===== config.mk =====
export PLATFORM = asap7
export DESIGN_NAME = stream_vadd_n_flat
export DESIGN_NICKNAME = d
export VERILOG_FILES = /design/src/rtl/stream_vadd_pkg.sv /design/src/rtl/stream_vadd_n_if.sv /design/src/rtl/stream_vadd_ofifo.sv /design/src/rtl/stream_vadd_n.sv /design/src/flat_wrapper.sv
export SDC_FILE = /design/constraint.sdc
export NUM_CORES = 1
export LEC_CHECK = 0
export BUFFER_PORTS_ARGS = -buffer_cell BUFx2_ASAP7_75t_R
export CAP_MARGIN = 25
export CORE_MARGIN = 1
export CORE_UTILIZATION = 35
export CORNER = BC
export CTS_BUF_LIST = BUFx8_ASAP7_75t_R
export CTS_CLUSTER_SIZE = 40
export DETAILED_ROUTE_END_ITERATION = 8
export MAX_ROUTING_LAYER = M5
export PLACE_DENSITY = 0.57
export SKIP_CTS_REPAIR_TIMING = 1
export SLEW_MARGIN = 20
export SYNTH_ARGS = -nofsm -noshare
export SYNTH_HDL_FRONTEND = slang
export SYNTH_SLANG_ARGS = --single-unit

===== constraint.sdc =====
# times in ps, capacitances in fF
create_clock -name ap_clk -period 490 [get_ports ap_clk]
set_input_delay 49 -clock ap_clk [delete_from_list [all_inputs] [get_ports ap_clk]]
set_output_delay 49 -clock ap_clk [all_outputs]
set_load 2 [all_outputs]

===== src/rtl/stream_vadd_pkg.sv =====
// stream_vadd_pkg
//   Shared types and helpers for the stream_vadd_n vector adder.
//   - state_t     : controller FSM encoding
//   - count_t     : element counter / expected length type
//   - eot_bit()   : bit index of the EoT flag in a stream word
//   - word_width(): stream word width for a given payload width
package stream_vadd_pkg;

  typedef enum logic [1:0] {
    ST_IDLE  = 2'd0,
    ST_RUN   = 2'd1,
    ST_CLOSE = 2'd2,
    ST_DONE  = 2'd3
  } state_t;

  localparam int COUNT_WIDTH = 64;

  typedef logic [COUNT_WIDTH-1:0] count_t;

  // The EoT flag sits directly above the payload.
  function automatic int eot_bit(input int width);
    return width;
  endfunction

  function automatic int word_width(input int width);
    return width + 1;
  endfunction

endpackage


===== src/rtl/stream_vadd_n_if.sv =====
// stream_vadd_n_if
//   Stream bundle for stream_vadd_n: NUM_IN packed input FIFO heads with
//   per-stream valid/pop, plus one output FIFO write port.
//   master : the adder side (pops inputs, pushes output)
//   slave  : the environment side (presents inputs, accepts output)
interface stream_vadd_n_if #(
  parameter int DATA_WIDTH = 32,
  parameter int NUM_IN     = 2
);
  logic [NUM_IN*(DATA_WIDTH+1)-1:0] in_dout;
  logic [NUM_IN-1:0]                in_empty_n;
  logic [NUM_IN-1:0]                in_read;
  logic [DATA_WIDTH:0]              out_din;
  logic                             out_full_n;
  logic                             out_write;

  modport master (
    input  in_dout, in_empty_n, out_full_n,
    output in_read, out_din, out_write
  );

  modport slave (
    output in_dout, in_empty_n, out_full_n,
    input  in_read, out_din, out_write
  );
endinterface


===== src/rtl/stream_vadd_ofifo.sv =====
// stream_vadd_ofifo
//   DEPTH-entry register FIFO used as the adder's output buffer.
//   clk, rst_n : clock, asynchronous active-low reset
//   push, din  : write port (a push while full is taken only with a pop)
//   pop, dout  : read port, dout is the current head
//   full, empty: occupancy flags, both derived from registered pointers
module stream_vadd_ofifo #(
  parameter int WIDTH = 33,
  parameter int DEPTH = 4
) (
  input  logic             clk,
  input  logic             rst_n,
  input  logic             push,
  input  logic [WIDTH-1:0] din,
  input  logic             pop,
  output logic [WIDTH-1:0] dout,
  output logic             full,
  output logic             empty
);
  localparam int AW = $clog2(DEPTH);

  logic [WIDTH-1:0] mem [DEPTH];
  logic [AW:0]      wr_ptr;
  logic [AW:0]      rd_ptr;
  logic             do_push;
  logic             do_pop;

  // Pointers carry one wrap bit so full and empty are distinguishable.
  assign empty   = (wr_ptr == rd_ptr);
  assign full    = (wr_ptr[AW] != rd_ptr[AW]) && (wr_ptr[AW-1:0] == rd_ptr[AW-1:0]);
  assign dout    = mem[rd_ptr[AW-1:0]];
  assign do_pop  = pop && !empty;
  assign do_push = push && (!full || do_pop);

  always_ff @(posedge clk or negedge rst_n) begin
    if (!rst_n) begin
      wr_ptr <= '0;
      rd_ptr <= '0;
      for (int i = 0; i < DEPTH; i++) mem[i] <= '0;
    end else begin
      if (do_push) begin
        mem[wr_ptr[AW-1:0]] <= din;
        wr_ptr              <= wr_ptr + (AW+1)'(1);
      end
      if (do_pop) rd_ptr <= rd_ptr + (AW+1)'(1);
    end
  end

endmodule


===== src/rtl/stream_vadd_n.sv =====
// stream_vadd_n
//   NUM_IN-input vector adder on FIFO streams with end-of-transfer tokens,
//   run as a leaf task under ap_start/ap_done control.
//   ap_clk, ap_rst_n        : clock, asynchronous active-low reset
//   ap_start                : level start request, held until ap_ready
//   ap_done/ap_ready/ap_idle: task handshake (done/ready pulse one cycle)
//   n                       : expected element count, latched at start
//   elem_count              : data beats emitted this run
//   err_eot                 : sticky, EoT seen on only some lanes of a beat
//   err_len                 : sticky, elem_count != n at close
//   strm                    : input heads/pops and output write port
//
// state | meaning
// IDLE  | waiting for ap_start
// RUN   | summing beats until every lane presents EoT
// CLOSE | close token queued, waiting for the output buffer to drain
// DONE  | one-cycle ap_done/ap_ready pulse
module stream_vadd_n
  import stream_vadd_pkg::*;
#(
  parameter int DATA_WIDTH = 32,
  parameter int NUM_IN     = 2,
  parameter int OUT_DEPTH  = 4,
  parameter int SATURATE   = 0
) (
  input  logic              ap_clk,
  input  logic              ap_rst_n,
  input  logic              ap_start,
  output logic              ap_done,
  output logic              ap_ready,
  output logic              ap_idle,
  input  count_t            n,
  output count_t            elem_count,
  output logic              err_eot,
  output logic              err_len,
  stream_vadd_n_if.master   strm
);
  localparam int WW = word_width(DATA_WIDTH);
  localparam int SW = DATA_WIDTH + $clog2(NUM_IN);

  state_t                state, state_nxt;
  count_t                n_q;
  logic [DATA_WIDTH-1:0] lane_data [NUM_IN];
  logic [NUM_IN-1:0]     lane_eot;
  logic [SW-1:0]         sum_full;
  logic [DATA_WIDTH-1:0] sum_out;
  logic [NUM_IN-1:0]     in_read_c;
  logic                  push, fifo_pop, fifo_full, fifo_empty, beat_ok;
  logic [WW-1:0]         push_word, fifo_dout;
  logic                  cnt_inc, eot_err_set, len_chk, start_take;

  for (genvar g = 0; g < NUM_IN; g++) begin : g_lane
    assign lane_data[g] = strm.in_dout[g*WW +: DATA_WIDTH];
    assign lane_eot[g]  = strm.in_dout[g*WW + eot_bit(DATA_WIDTH)];
  end

  // Wide enough that the sum of all lanes never overflows before clamping.
  always_comb begin
    sum_full = '0;
    for (int i = 0; i < NUM_IN; i++) sum_full = sum_full + SW'(lane_data[i]);
  end

  assign sum_out = (SATURATE != 0 && |sum_full[SW-1:DATA_WIDTH]) ?
                   {DATA_WIDTH{1'b1}} : sum_full[DATA_WIDTH-1:0];

  // A beat may fill the last slot only if the head leaves the same cycle.
  assign fifo_pop = !fifo_empty && strm.out_full_n;
  assign beat_ok  = (state == ST_RUN) && (&strm.in_empty_n) && (!fifo_full || fifo_pop);

  always_comb begin
    state_nxt   = state;
    in_read_c   = '0;
    push        = 1'b0;
    push_word   = '0;
    cnt_inc     = 1'b0;
    eot_err_set = 1'b0;
    len_chk     = 1'b0;
    start_take  = 1'b0;
    ap_done     = 1'b0;
    ap_ready    = 1'b0;
    ap_idle     = 1'b0;
    case (state)
      ST_IDLE: begin
        ap_idle = 1'b1;
        if (ap_start) begin
          start_take = 1'b1;
          state_nxt  = ST_RUN;
        end
      end
      ST_RUN: begin
        if (beat_ok) begin
          if (lane_eot == '0) begin
            in_read_c = '1;
            push      = 1'b1;
            push_word = {1'b0, sum_out};
            cnt_inc   = 1'b1;
          end else if (&lane_eot) begin
            in_read_c = '1;
            push      = 1'b1;
            push_word = {1'b1, {DATA_WIDTH{1'b0}}};
            state_nxt = ST_CLOSE;
          end else begin
            // Drain the lanes still carrying data; EoT lanes wait for the rest.
            in_read_c   = ~lane_eot;
            eot_err_set = 1'b1;
          end
        end
      end
      ST_CLOSE: begin
        if (fifo_empty) begin
          len_chk   = 1'b1;
          state_nxt = ST_DONE;
        end
      end
      ST_DONE: begin
        ap_done  = 1'b1;
        ap_ready = 1'b1;
        if (ap_start) begin
          start_take = 1'b1;
          state_nxt  = ST_RUN;
        end else begin
          state_nxt = ST_IDLE;
        end
      end
      default: state_nxt = ST_IDLE;
    endcase
  end

  always_ff @(posedge ap_clk or negedge ap_rst_n) begin
    if (!ap_rst_n) begin
      state      <= ST_IDLE;
      n_q        <= '0;
      elem_count <= '0;
      err_eot    <= 1'b0;
      err_len    <= 1'b0;
    end else begin
      state <= state_nxt;
      if (start_take) begin
        n_q        <= n;
        elem_count <= '0;
        err_eot    <= 1'b0;
        err_len    <= 1'b0;
      end else begin
        if (cnt_inc)                       elem_count <= elem_count + count_t'(1);
        if (eot_err_set)                   err_eot    <= 1'b1;
        if (len_chk && (elem_count != n_q)) err_len   <= 1'b1;
      end
    end
  end

  stream_vadd_ofifo #(
    .WIDTH (WW),
    .DEPTH (OUT_DEPTH)
  ) u_ofifo (
    .clk   (ap_clk),
    .rst_n (ap_rst_n),
    .push  (push),
    .din   (push_word),
    .pop   (fifo_pop),
    .dout  (fifo_dout),
    .full  (fifo_full),
    .empty (fifo_empty)
  );

  assign strm.in_read   = in_read_c;
  assign strm.out_write = fifo_pop;
  assign strm.out_din   = fifo_dout;

endmodule


===== src/flat_wrapper.sv =====
// flat-port wrapper written by rule: the top's interface ports become plain ports
module stream_vadd_n_flat import stream_vadd_pkg::*;
#(
  parameter int DATA_WIDTH = 32,
  parameter int NUM_IN     = 2,
  parameter int OUT_DEPTH  = 4,
  parameter int SATURATE   = 0
)
  (ap_clk, ap_rst_n, ap_start, ap_done, ap_ready, ap_idle, n, elem_count, err_eot, err_len, strm_in_dout, strm_in_empty_n, strm_out_full_n, strm_in_read, strm_out_din, strm_out_write);
  stream_vadd_n_if #(.DATA_WIDTH(DATA_WIDTH), .NUM_IN(NUM_IN)) strm_i ();
  input  logic ap_clk;
  input  logic ap_rst_n;
  input  logic ap_start;
  output logic ap_done;
  output logic ap_ready;
  output logic ap_idle;
  input  count_t n;
  output count_t elem_count;
  output logic err_eot;
  output logic err_len;
  input wire logic [$bits(strm_i.in_dout)-1:0] strm_in_dout;
  input wire logic [$bits(strm_i.in_empty_n)-1:0] strm_in_empty_n;
  input wire logic [$bits(strm_i.out_full_n)-1:0] strm_out_full_n;
  output wire logic [$bits(strm_i.in_read)-1:0] strm_in_read;
  output wire logic [$bits(strm_i.out_din)-1:0] strm_out_din;
  output wire logic [$bits(strm_i.out_write)-1:0] strm_out_write;
  assign strm_i.in_dout = strm_in_dout;
  assign strm_i.in_empty_n = strm_in_empty_n;
  assign strm_i.out_full_n = strm_out_full_n;
  assign strm_in_read = strm_i.in_read;
  assign strm_out_din = strm_i.out_din;
  assign strm_out_write = strm_i.out_write;
  stream_vadd_n #(.DATA_WIDTH(DATA_WIDTH), .NUM_IN(NUM_IN), .OUT_DEPTH(OUT_DEPTH), .SATURATE(SATURATE)) u_core (.ap_clk(ap_clk), .ap_rst_n(ap_rst_n), .ap_start(ap_start), .ap_done(ap_done), .ap_ready(ap_ready), .ap_idle(ap_idle), .n(n), .elem_count(elem_count), .err_eot(err_eot), .err_len(err_len), .strm(strm_i));
endmodule

# Word level (Yosys, flattened, before mapping)
# Cells that the tools add are included.
# totals
ff_bits	270
out_inout_bits	105
# classes
n_mux	44
bitwise_logic	3
n_reduce_logical	21
n_eq_ne	12
add_sub_neg	4
order_cmp	3
# ops
op	count
two-way mux 33 bit	7
bitwise mux 132 bit	1
two-way mux 64 bit	2
binary-select mux 33 bit (select 2 bit)	1
demux 33 bit (select 2 bit)	1
adder 64 x 1 -> 64 bit (second input constant)	1
!= test 64 bit	1
adder 32 bit	1
two-way mux 1 bit	22
two-way mux 2 bit	9
logical AND 1 bit	8
one-hot mux 2 bit (4 select lines)	1
adder 3 x 1 -> 3 bit (second input constant)	2
greater-or-equal comparator 3 bit (second input constant)	2
!= test 2 bit (second input constant)	3
inverter 2 -> 3 bit	2
nonzero test 2 bit	3
AND reduction 5 bit	1
equality test 2 bit (second input constant)	2
logical NOT 2 bit	2
!= test 2 x 1 -> 1 bit (second input constant)	2
AND reduction 2 bit	2
equality test 3 bit	1
< comparator 3 x 1 -> 1 bit (second input constant)	1
other kinds (7)	9

# Logic depth before layout (Yosys ltp)
# Gate-level depths: netlist (run 1).
# logic_depth
depth_word	9
depth_mapped	11

# By module
# A second synthesis (run 1) with hierarchy kept.
# unflattened
cells_unflattened	1856
area_unflattened_um2	250.834
# by_module_without_submodules
mod	n_inst	area_each_um2	cells_per_inst
stream_vadd_n	1	144.561	1054
stream_vadd_ofifo	1	106.274	802

# Least setup slack after synthesis (run 1)
# No wires, ideal clock.
# synth_path
path_kind	register -> register
startpoint	register u_core.state[1]
endpoint	register u_core.elem_count[59]
period_less_slack_ps	328.9
stages_incl_launch_ff	10
required_time_ps	475.2
slack_ps	161.1
arrival_time_ps	314.1
cell_sequence	DFFASRHQNx1 > INVx1 > OR4x1 > OR4x2 > OR5x1 > BUFx6f > OR5x2 > OR5x2 > OAI21x1 > AND3x2
# synth_via
elab_chain_cells	6
elab_cells_between_ends	11
cone_classes	eq/ne: 2; mux: 4; reduce/logical: 5
# synth_lines
element	line_no	text
start, declared	stream_vadd_n.sv:41	state_t state, state_nxt;
start signal, assigned	stream_vadd_n.sv:137	state <= state_nxt;
equality test 2 x 1 -> 1 bit	stream_vadd_n.sv:68, stream_vadd_n.sv:82	
logical AND 1 bit (2 in series)	stream_vadd_n.sv:68	assign beat_ok = (state == ST_RUN) && (&strm.in_empty_n) && (!fifo_full || fifo_pop);
two-way mux 1 bit	stream_vadd_n.sv:91	if (beat_ok) begin
two-way mux 1 bit	stream_vadd_n.sv:82	case (state)
nonzero test 2 bit (no source line)	-	
end signal, assigned	stream_vadd_n.sv:144	if (cnt_inc) elem_count <= elem_count + count_t'(1);
end, declared	stream_vadd_n.sv:33	output count_t elem_count,
# Parallel ways exist; a longest one is shown, timed or not.
# A chain may end at the register's enable or synchronous reset.

# Worst setup path after layout (run 1)
# layout_path
startpoint	register u_core.u_ofifo.rd_ptr[0]
endpoint	output strm_out_din[29]
# layout_via
elab_chain_cells	4
# layout_lines
element	line_no	text
start, declared	stream_vadd_ofifo.sv:24	logic [AW:0] rd_ptr;
start signal, assigned	stream_vadd_ofifo.sv:45	if (do_pop) rd_ptr <= rd_ptr + (AW+1)'(1);
inverter 2 -> 3 bit (implied by the code)	stream_vadd_ofifo.sv:31	assign dout = mem[rd_ptr[AW-1:0]];
binary-select mux 33 bit (select 2 bit)	stream_vadd_ofifo.sv:31	
two-way mux 33 bit (implied by the code) (2 in series)	stream_vadd_ofifo.sv:31	
end, declared	flat_wrapper.sv:25	output wire logic [$bits(strm_i.out_din)-1:0] strm_out_din;
# Every way passes these cells. The select of a mux whose other input is x is not followed.

==> metrics.yaml, run 1 <==
power_and_ir_drop:
  internal-power_mw: 2.39
  p_sw_mw: 1.35
  powerDensity_nw_per_um2: 12700
  combPwrFrac_pct: 45.0
  peakVddDrop_mv: 4.22
  power_mw: 3.74
  p_sw_share_pct: 36.0
  power_frac_clock_pct: 19.2
  power_leakage_nw: 156
  p_seq_share_pct: 35.8
final_layout:
  drive_gt1_share_pct: 36.2
  diodes: 0
  finalNonFillerCells: 2566
  finalNetCount: 2434
  nFillCells: 3565
  syn_to_final_growth_pct: 17.9
  final_util_pct: 41.8
timing:
  fin_crit_ps: 406
  finalSetupTns_ps: 0
  finClkSkew_ps: 5.43
  slew-limit-headroom_pct: 41.9
  fin_crit_sh_pct: 82.9
  setup_violations: 0
  grt_setup_unrepaired: "no"
  slew_violations: 0
  finalHoldViolCount: 0
  fmax_mhz: 2460
  tightestPinTransition_ps: 186
routing:
  drt_first_pass_iters: 4
  viasPerCell: 7.23
  finalWirelength_um: 6520
  drtIter0Drc: 523
  wire_per_inst_um: 2.54
  wirelength_m2_um: 2730
  routed-wl-m3_um: 2940
  drtAntennaViolNets: 0
  num_vias: 18545
  drc: 0
  dr_wl_m4_um: 617
critical_path:
  crit_path_start_kind: "flop"
  rrSetupSlack_ps: 114
  critPathArrivalTime_ps: 357
  required_ps: 441
  worstSetupPathType: "flop to output port"
  r2r_cells: 8
  end_kind: "output port"
  cp_max_fo: 37
job:
  max_cap_violations: 0
synthesis:
  syn_inst: 1770
  synthTopCellsByArea: "DFFASRHQNx1 (41%), AO21x1 (9.2%), XOR2x2 (7.2%), NOR2x1 (5.4%), AND2x2 (5.2%)"
  yosys_most_used_dff: "DFFASRHQNx1"
  synth-seq-cells: 270
  synth_async_sr_flop_share_pct: 100
  synth.distinct_cells: 43
  syn_area_um2: 250
  yosysSeqAreaShare_pct: 40.9
  yosys.area.top_type: "DFFASRHQNx1"
  synth_top_area_share_pct: 40.9
  synth_warnings: 1
  avgSynthCellArea_um2: 0.141
global_routing:
  grt_pass1_vias: 16386
  grt-ovfl-total: 0
  grt_max_degree: 135
  grt_use_total_pct: 12.0
  grt_pass1_wl_um: 9580
clock_network:
  cts_tree: "done"
  clkSlewWorstSetupHoldPaths_ps: 11
  htreeDepth: 2
  cts_buffer_depth: 3
  clk_latency_ps: 65
  cts_buffers: 35
  cts_root_buf: "BUFx8"
  cts_sinks: 270
die:
  io_pins: 241
  die_area_um2: 825
  die_h_um: 28.7
  coreArea_um2: 706
  die_x_um: 28.7
  initial_core_util_pct: 35.4
  placement_rows: 98
placement:
  port_buffers: 240
  place_hpwl_um: 4820
  post-place-cells: 2442
  gp_congestion: 0.642
outcome:
  status: "complete, no violations"
hold_path:
  holdCritPathClass: "input port to async pin"
-- worst max-delay path, stage by stage (launching register included) --
cell         delay (ps)
DFFASRHQNx1          47
BUFx3                43
INVx1                84
OA211x2              62
AO21x1               22
BUFx2                19
-- cells in the mapped netlist, drive strengths merged (2+ instances only) --
cell and number:
DFFASRHQN 270, AO21 263, NOR2 155, INV 154, AND2 148, XOR2 113, BUF 98, AND3 75
OR3 67, XNOR2 56, NAND2 49, OA211 48, OR4 41, OR2 33, OAI21 28, AND4 22
AO31 22, OR5 22, MAJ 21, AO221 17, OA21 14, AOI21 13, OAI22 13, AO32 9
AO22 7, AO211 2, AO222 2, OA31 2
-- cell families (layout without fill, tap and decap cells) --
group	Yosys count	count (layout)	share of synthesized area, %
DFF	270	270	40.9
xor gates and xnor gates	169	169	10.9
buffers and inverters	252	533	5.65
AOI/OAI and AO/OA	443	443	19.2
other	1	270	0.0175
and+or+nand+nor	613	613	22.2
adders and majority gates	22	22	1.18
-- routing by layer --
layer / GRT usage (%) / part of all wire, % / vias to the layer above
M5: 2.20 / 3.7 / 0
M3: 17.0 / 45 / 1053
M6: - / 0 / 0
M4: 2.93 / 9.5 / 205
M7: - / 0 / -
M1: - / - / 6814
M2: 23.2 / 42 / 10473
-- cell type report --
| type | instances | area [um2] | area share (%) |
|---|---|---|---|
| flip-flops and latches | 270 | 102 | 34.7 |
| well taps | 246 | 7.17 | 2.43 |
| repair buffers | 319 | 24.5 | 8.32 |
| clock buffers | 42 | 7.35 | 2.49 |
| multi-input cells | 1247 | 134 | 45.3 |
| inverters | 154 | 6.74 | 2.28 |
| tie cells | 270 | 11.8 | 4.01 |
| clock inverters | 18 | 1.22 | 0.415 |
-- state kept, by name, summed over array words and instances, names as in the netlist --
| signal | flops |
|---|---|
| u_core.u_ofifo.mem | 132 |
| u_core.elem_count | 64 |
| u_core.n_q | 64 |
| u_core.u_ofifo.rd_ptr | 3 |
| u_core.u_ofifo.wr_ptr | 3 |
| u_core.state | 2 |
| u_core.err_eot | 1 |
| u_core.err_len | 1 |
-- layout by cell type (no fill, tap or decap), types with 13 or more instances in the layout --
cell | netlist | routed
BUFx2 | 93 | 301
DFFASRHQNx1 | 270 | 270
TIEHIx1 | 1 | 270
AO21x1 | 263 | 263
INVx1 | 154 | 166
NOR2x1 | 155 | 154
AND2x2 | 148 | 148
XOR2x2 | 113 | 113
AND3x1 | 73 | 72
OR3x1 | 66 | 66
XNOR2x2 | 53 | 53
NAND2x1 | 49 | 49
OA211x2 | 48 | 48
BUFx8 | 0 | 42
OR4x1 | 38 | 38
OR2x2 | 33 | 33
OAI21x1 | 28 | 28
AO31x2 | 22 | 22
MAJx2 | 21 | 21
AND4x1 | 21 | 20
OR5x1 | 20 | 20
AO221x1 | 17 | 17
OA21x2 | 14 | 14
AOI21x1 | 13 | 13
OAI22x1 | 13 | 13
-- path summary, 6_finish.rpt --
path / from / endpoint
worst max-delay path: u_core.u_ofifo.rd_ptr[0]$_DFFE_PN0P_ / strm_out_din[29]
worst min-delay path: ap_rst_n / u_core.n_q[26]$_DFFE_PN0P_
worst max register to register: u_core.u_ofifo.wr_ptr[1]$_DFFE_PN0P_ / u_core.u_ofifo.mem[93]$_DFFE_PN0P_
worst min register to register: u_core.u_ofifo.mem[20]$_DFFE_PN0P_ / u_core.u_ofifo.mem[20]$_DFFE_PN0P_
max in group asynchronous: ap_rst_n / u_core.u_ofifo.mem[79]$_DFFE_PN0P_
min in group ap_clk: n[8] / u_core.n_q[8]$_DFFE_PN0P_
-- stage by stage --
stage / setup WS (ps) / cell area (um2) / hold WS (ps)
after floorplan: 161 / 262 / 32.1
after global placement: 126 / 281 / 38.9
after detailed placement: 120 / 281 / 39.0
after CTS: 79.2 / 290 / -9.38
after global routing: 63.4 / 295 / 0.897
final: 84.0 / 295 / 4.98
-- power groups by stage --
stage | combinational (mW) | clock [mW] | sequential (mW)
after detailed placement | 1.67 | 0 | 1.35
after CTS | 1.68 | 0.724 | 1.34
after floorplan | 1.39 | 0 | 1.30
after global placement | 1.66 | 0 | 1.35
after global routing | 1.76 | 0.752 | 1.35
final | 1.68 | 0.717 | 1.34
Power figures use the tool's default switching activity.
==> run 2, diff against run 1 <==
--- a/config.mk
+++ b/config.mk
@@ -14,7 +14,7 @@
 export CTS_CLUSTER_SIZE = 40
 export DETAILED_ROUTE_END_ITERATION = 8
 export MAX_ROUTING_LAYER = M5
-export PLACE_DENSITY = 0.57
+export PLACE_DENSITY = 0.58
 export SKIP_CTS_REPAIR_TIMING = 1
 export SLEW_MARGIN = 20
 export SYNTH_ARGS = -nofsm -noshare
==> constraint.sdc (replaced) <==
# times in ps, capacitances in fF
create_clock -name ap_clk -period 358 [get_ports ap_clk]
set_input_delay 35.8 -clock ap_clk [delete_from_list [all_inputs] [get_ports ap_clk]]
set_output_delay 35.8 -clock ap_clk [all_outputs]
set_load 2 [all_outputs]
==> metrics.yaml, run 2 (synthesis gave the netlist of run 1 again) <==
critical_path:
  crit_path_start_kind: "flop"
  cp_slowest_cell: "OR5x2"
  required_ps: 407  # -34 ps
  cp_max_fo: 7  # -81%
  crit_buf_inv: 1  # -2
  rrSetupSlack_ps: 23  # -92 ps
  crit_top_cell: "OR5x2"
  critPathArrivalTime_ps: 385  # +28 ps
  cp_cell_sequence: "INVx1 > OR4x1 > OR4x2 > OR5x1 > OR5x2 > OR5x2 > OAI21x1 > AND3x2"
  end_kind: "flop"
  worstSetupPathType: "flop to flop"
  cp_top_family: "simple AND/OR/NAND/NOR gates"
  max_stage_delay_ps: 51  # -33 ps
global_routing:
  grt-ovfl-total: 0  # unchanged
  grt_pass1_wl_um: 9810  # +2.4%
  grt_max_degree: 135  # unchanged
  grt_use_total_pct: 12.3  # +0.32 points
  grt_pass1_vias: 16658  # +1.7%
timing:
  tightestPinTransition_ps: 138  # -48.0 ps
  finalHoldViolCount: 0  # unchanged
  finalSetupTns_ps: 0  # unchanged
  fin_crit_sh_pct: 93.7
  slew_violations: 0  # unchanged
  slew-limit-headroom_pct: 56.9  # +15 points
  holdWs_ps: 6.87  # +1.89 ps
  setup_violations: 0  # unchanged
  fmax_mhz: 2980
  finClkSkew_ps: 5.45  # +0.0132 ps
  fin_crit_ps: 335
  grt_setup_unrepaired: "no"
  setup_ws_ps: 22.5  # -61.5 ps
final_layout:
  finalNetCount: 2532  # +4.0%
  final_util_pct: 42.9  # +1.1 points
  syn_to_final_growth_pct: 21.0
  mostFrequentLayoutCell: "BUFx2"
  reg_top3: "u_core.u_ofifo.mem x132, u_core.elem_count x64, u_core.n_q x64"
  nFillCells: 3541  # -0.67%
  final_cell_mix: "BUFx2 (366), DFFASRHQNx1 (270), TIEHIx1 (270)"
  largest_reg_flops: 132  # unchanged
  regArea_um2: 102  # unchanged
  finalNonFillerCells: 2662  # +3.7%
  top_register: "u_core.u_ofifo.mem"
  multi_input_area_um2: 134  # unchanged
  diodes: 0  # unchanged
  drive_gt1_share_pct: 38.7  # +2.5 points
clock_network:
  cts_buffer_depth: 3  # unchanged
  cts_buffers: 36  # +2.9%
  cts_tree: "done"
  cts_sinks: 270  # unchanged
  htreeDepth: 2  # unchanged
  cts_root_buf: "BUFx8"
  clkSlewWorstSetupHoldPaths_ps: 12  # about the same
  clk_latency_ps: 64  # about the same
hold_path:
  holdCritPathClass: "input port to async pin"
power_and_ir_drop:
  combPwrFrac_pct: 46.5  # +1.5 points
  peakVddDrop_mv: 6.59  # +56%
  p_sw_mw: 1.86  # +38%
  internal-power_mw: 3.30  # +38%
  powerDensity_nw_per_um2: 17100  # +35%
  power_frac_clock_pct: 18.7  # -0.5 points
  p_seq_share_pct: 34.9  # -0.9 points
  power_leakage_nw: 163  # +4.8%
  p_sw_share_pct: 36.0  # about the same
routing:
  wirelength_m2_um: 2610  # -4.3%
  highest_layer: "M5"
  dr_wl_m4_um: 678  # +9.9%
  drt_first_pass_iters: 4  # unchanged
  finalWirelength_um: 6700  # +2.7%
  drc: 0  # unchanged
  wire_per_inst_um: 2.52  # -1.0%
  viasPerCell: 7.22  # -0.14%
  routed-wl-m3_um: 3140  # +7.1%
  drtAntennaViolNets: 0  # unchanged
  num_vias: 19211  # +3.6%
  drtIter0Drc: 437  # -16%
placement:
  gp_congestion: 0.640  # -0.30%
  place_hpwl_um: 5030  # +4.3%
  post-place-cells: 2473  # +1.3%
  port_buffers: 240  # unchanged
  post-place-ws_ps: 28.8  # -91.2 ps
job:
  max_cap_violations: 0  # unchanged
die:
  die_area_um2: 825  # unchanged
  die_x_um: 28.7  # unchanged
  initial_core_util_pct: 35.4  # unchanged
  die_h_um: 28.7  # unchanged
  io_pins: 241  # unchanged
  coreArea_um2: 706  # unchanged
  placement_rows: 98  # unchanged
outcome:
  status: "complete, no violations"
==> run 2: stage by stage <==
stage	area [um2]	power, mW
5_1_grt	303	5.34
3_5_place_dp	284	4.17
2_1_floorplan	262	3.67
6_report	303	5.16
4_1_cts	292	5.14
3_3_place_gp	284	4.16
==> run 2: final cells by class <==
| type | instances | share of cell area (%) |
|---|---|---|
| tie | 270 | 3.90 |
| sequential | 270 | 33.8 |
| timing repair buffer | 416 | 10.8 |
| multi-input combinational | 1247 | 44.2 |
| inverter | 154 | 2.23 |
| clock buffer | 41 | 2.37 |
| clock inverter | 18 | 0.332 |
| tap | 246 | 2.37 |
==> run 2: worst reg2reg max path, stage by stage (launching register included) <==
cell and delay, ps:
DFFASRHQNx1 44, INVx1 14, OR4x1 38, OR4x2 45, OR5x1 44, OR5x2 52
OR5x2 51, OAI21x1 13, AND3x2 21
==> run 2: final timing paths <==
kind / start / to / cells after the start
worst min register to register: u_core.u_ofifo.mem[123]$_DFFE_PN0P_ / u_core.u_ofifo.mem[123]$_DFFE_PN0P_ / 1
worst max-delay path: u_core.state[1]$_DFFE_PN0P_ / u_core.elem_count[59]$_DFFE_PN0P_ / 8
worst max register to register: u_core.state[1]$_DFFE_PN0P_ / u_core.elem_count[59]$_DFFE_PN0P_ / 8
worst min-delay path: ap_rst_n / u_core.n_q[44]$_DFFE_PN0P_ / 3
max in group asynchronous: ap_rst_n / u_core.n_q[1]$_DFFE_PN0P_ / 3
min in group ap_clk: n[38] / u_core.n_q[38]$_DFFE_PN0P_ / 4
==> run 2: layer usage <==
| metal | GRT usage [%] | vias up |
|---|---|---|
| M3 | 18.1 | 1159 |
| M5 | 2.38 | 0 |
| M2 | 22.8 | 10821 |
| M1 | - | 7005 |
| M4 | 3.06 | 226 |
| M7 | - | - |
| M6 | - | 0 |
==> run 2: power by group through the flow <==
stage	Combinational [mW]	Clock, mW	Sequential (mW)
after floorplan	1.90	0	1.77
after global placement	2.34	0	1.82
after detailed placement	2.35	0	1.82
after CTS	2.36	0.973	1.80
after global routing	2.51	1.01	1.82
final	2.40	0.964	1.80
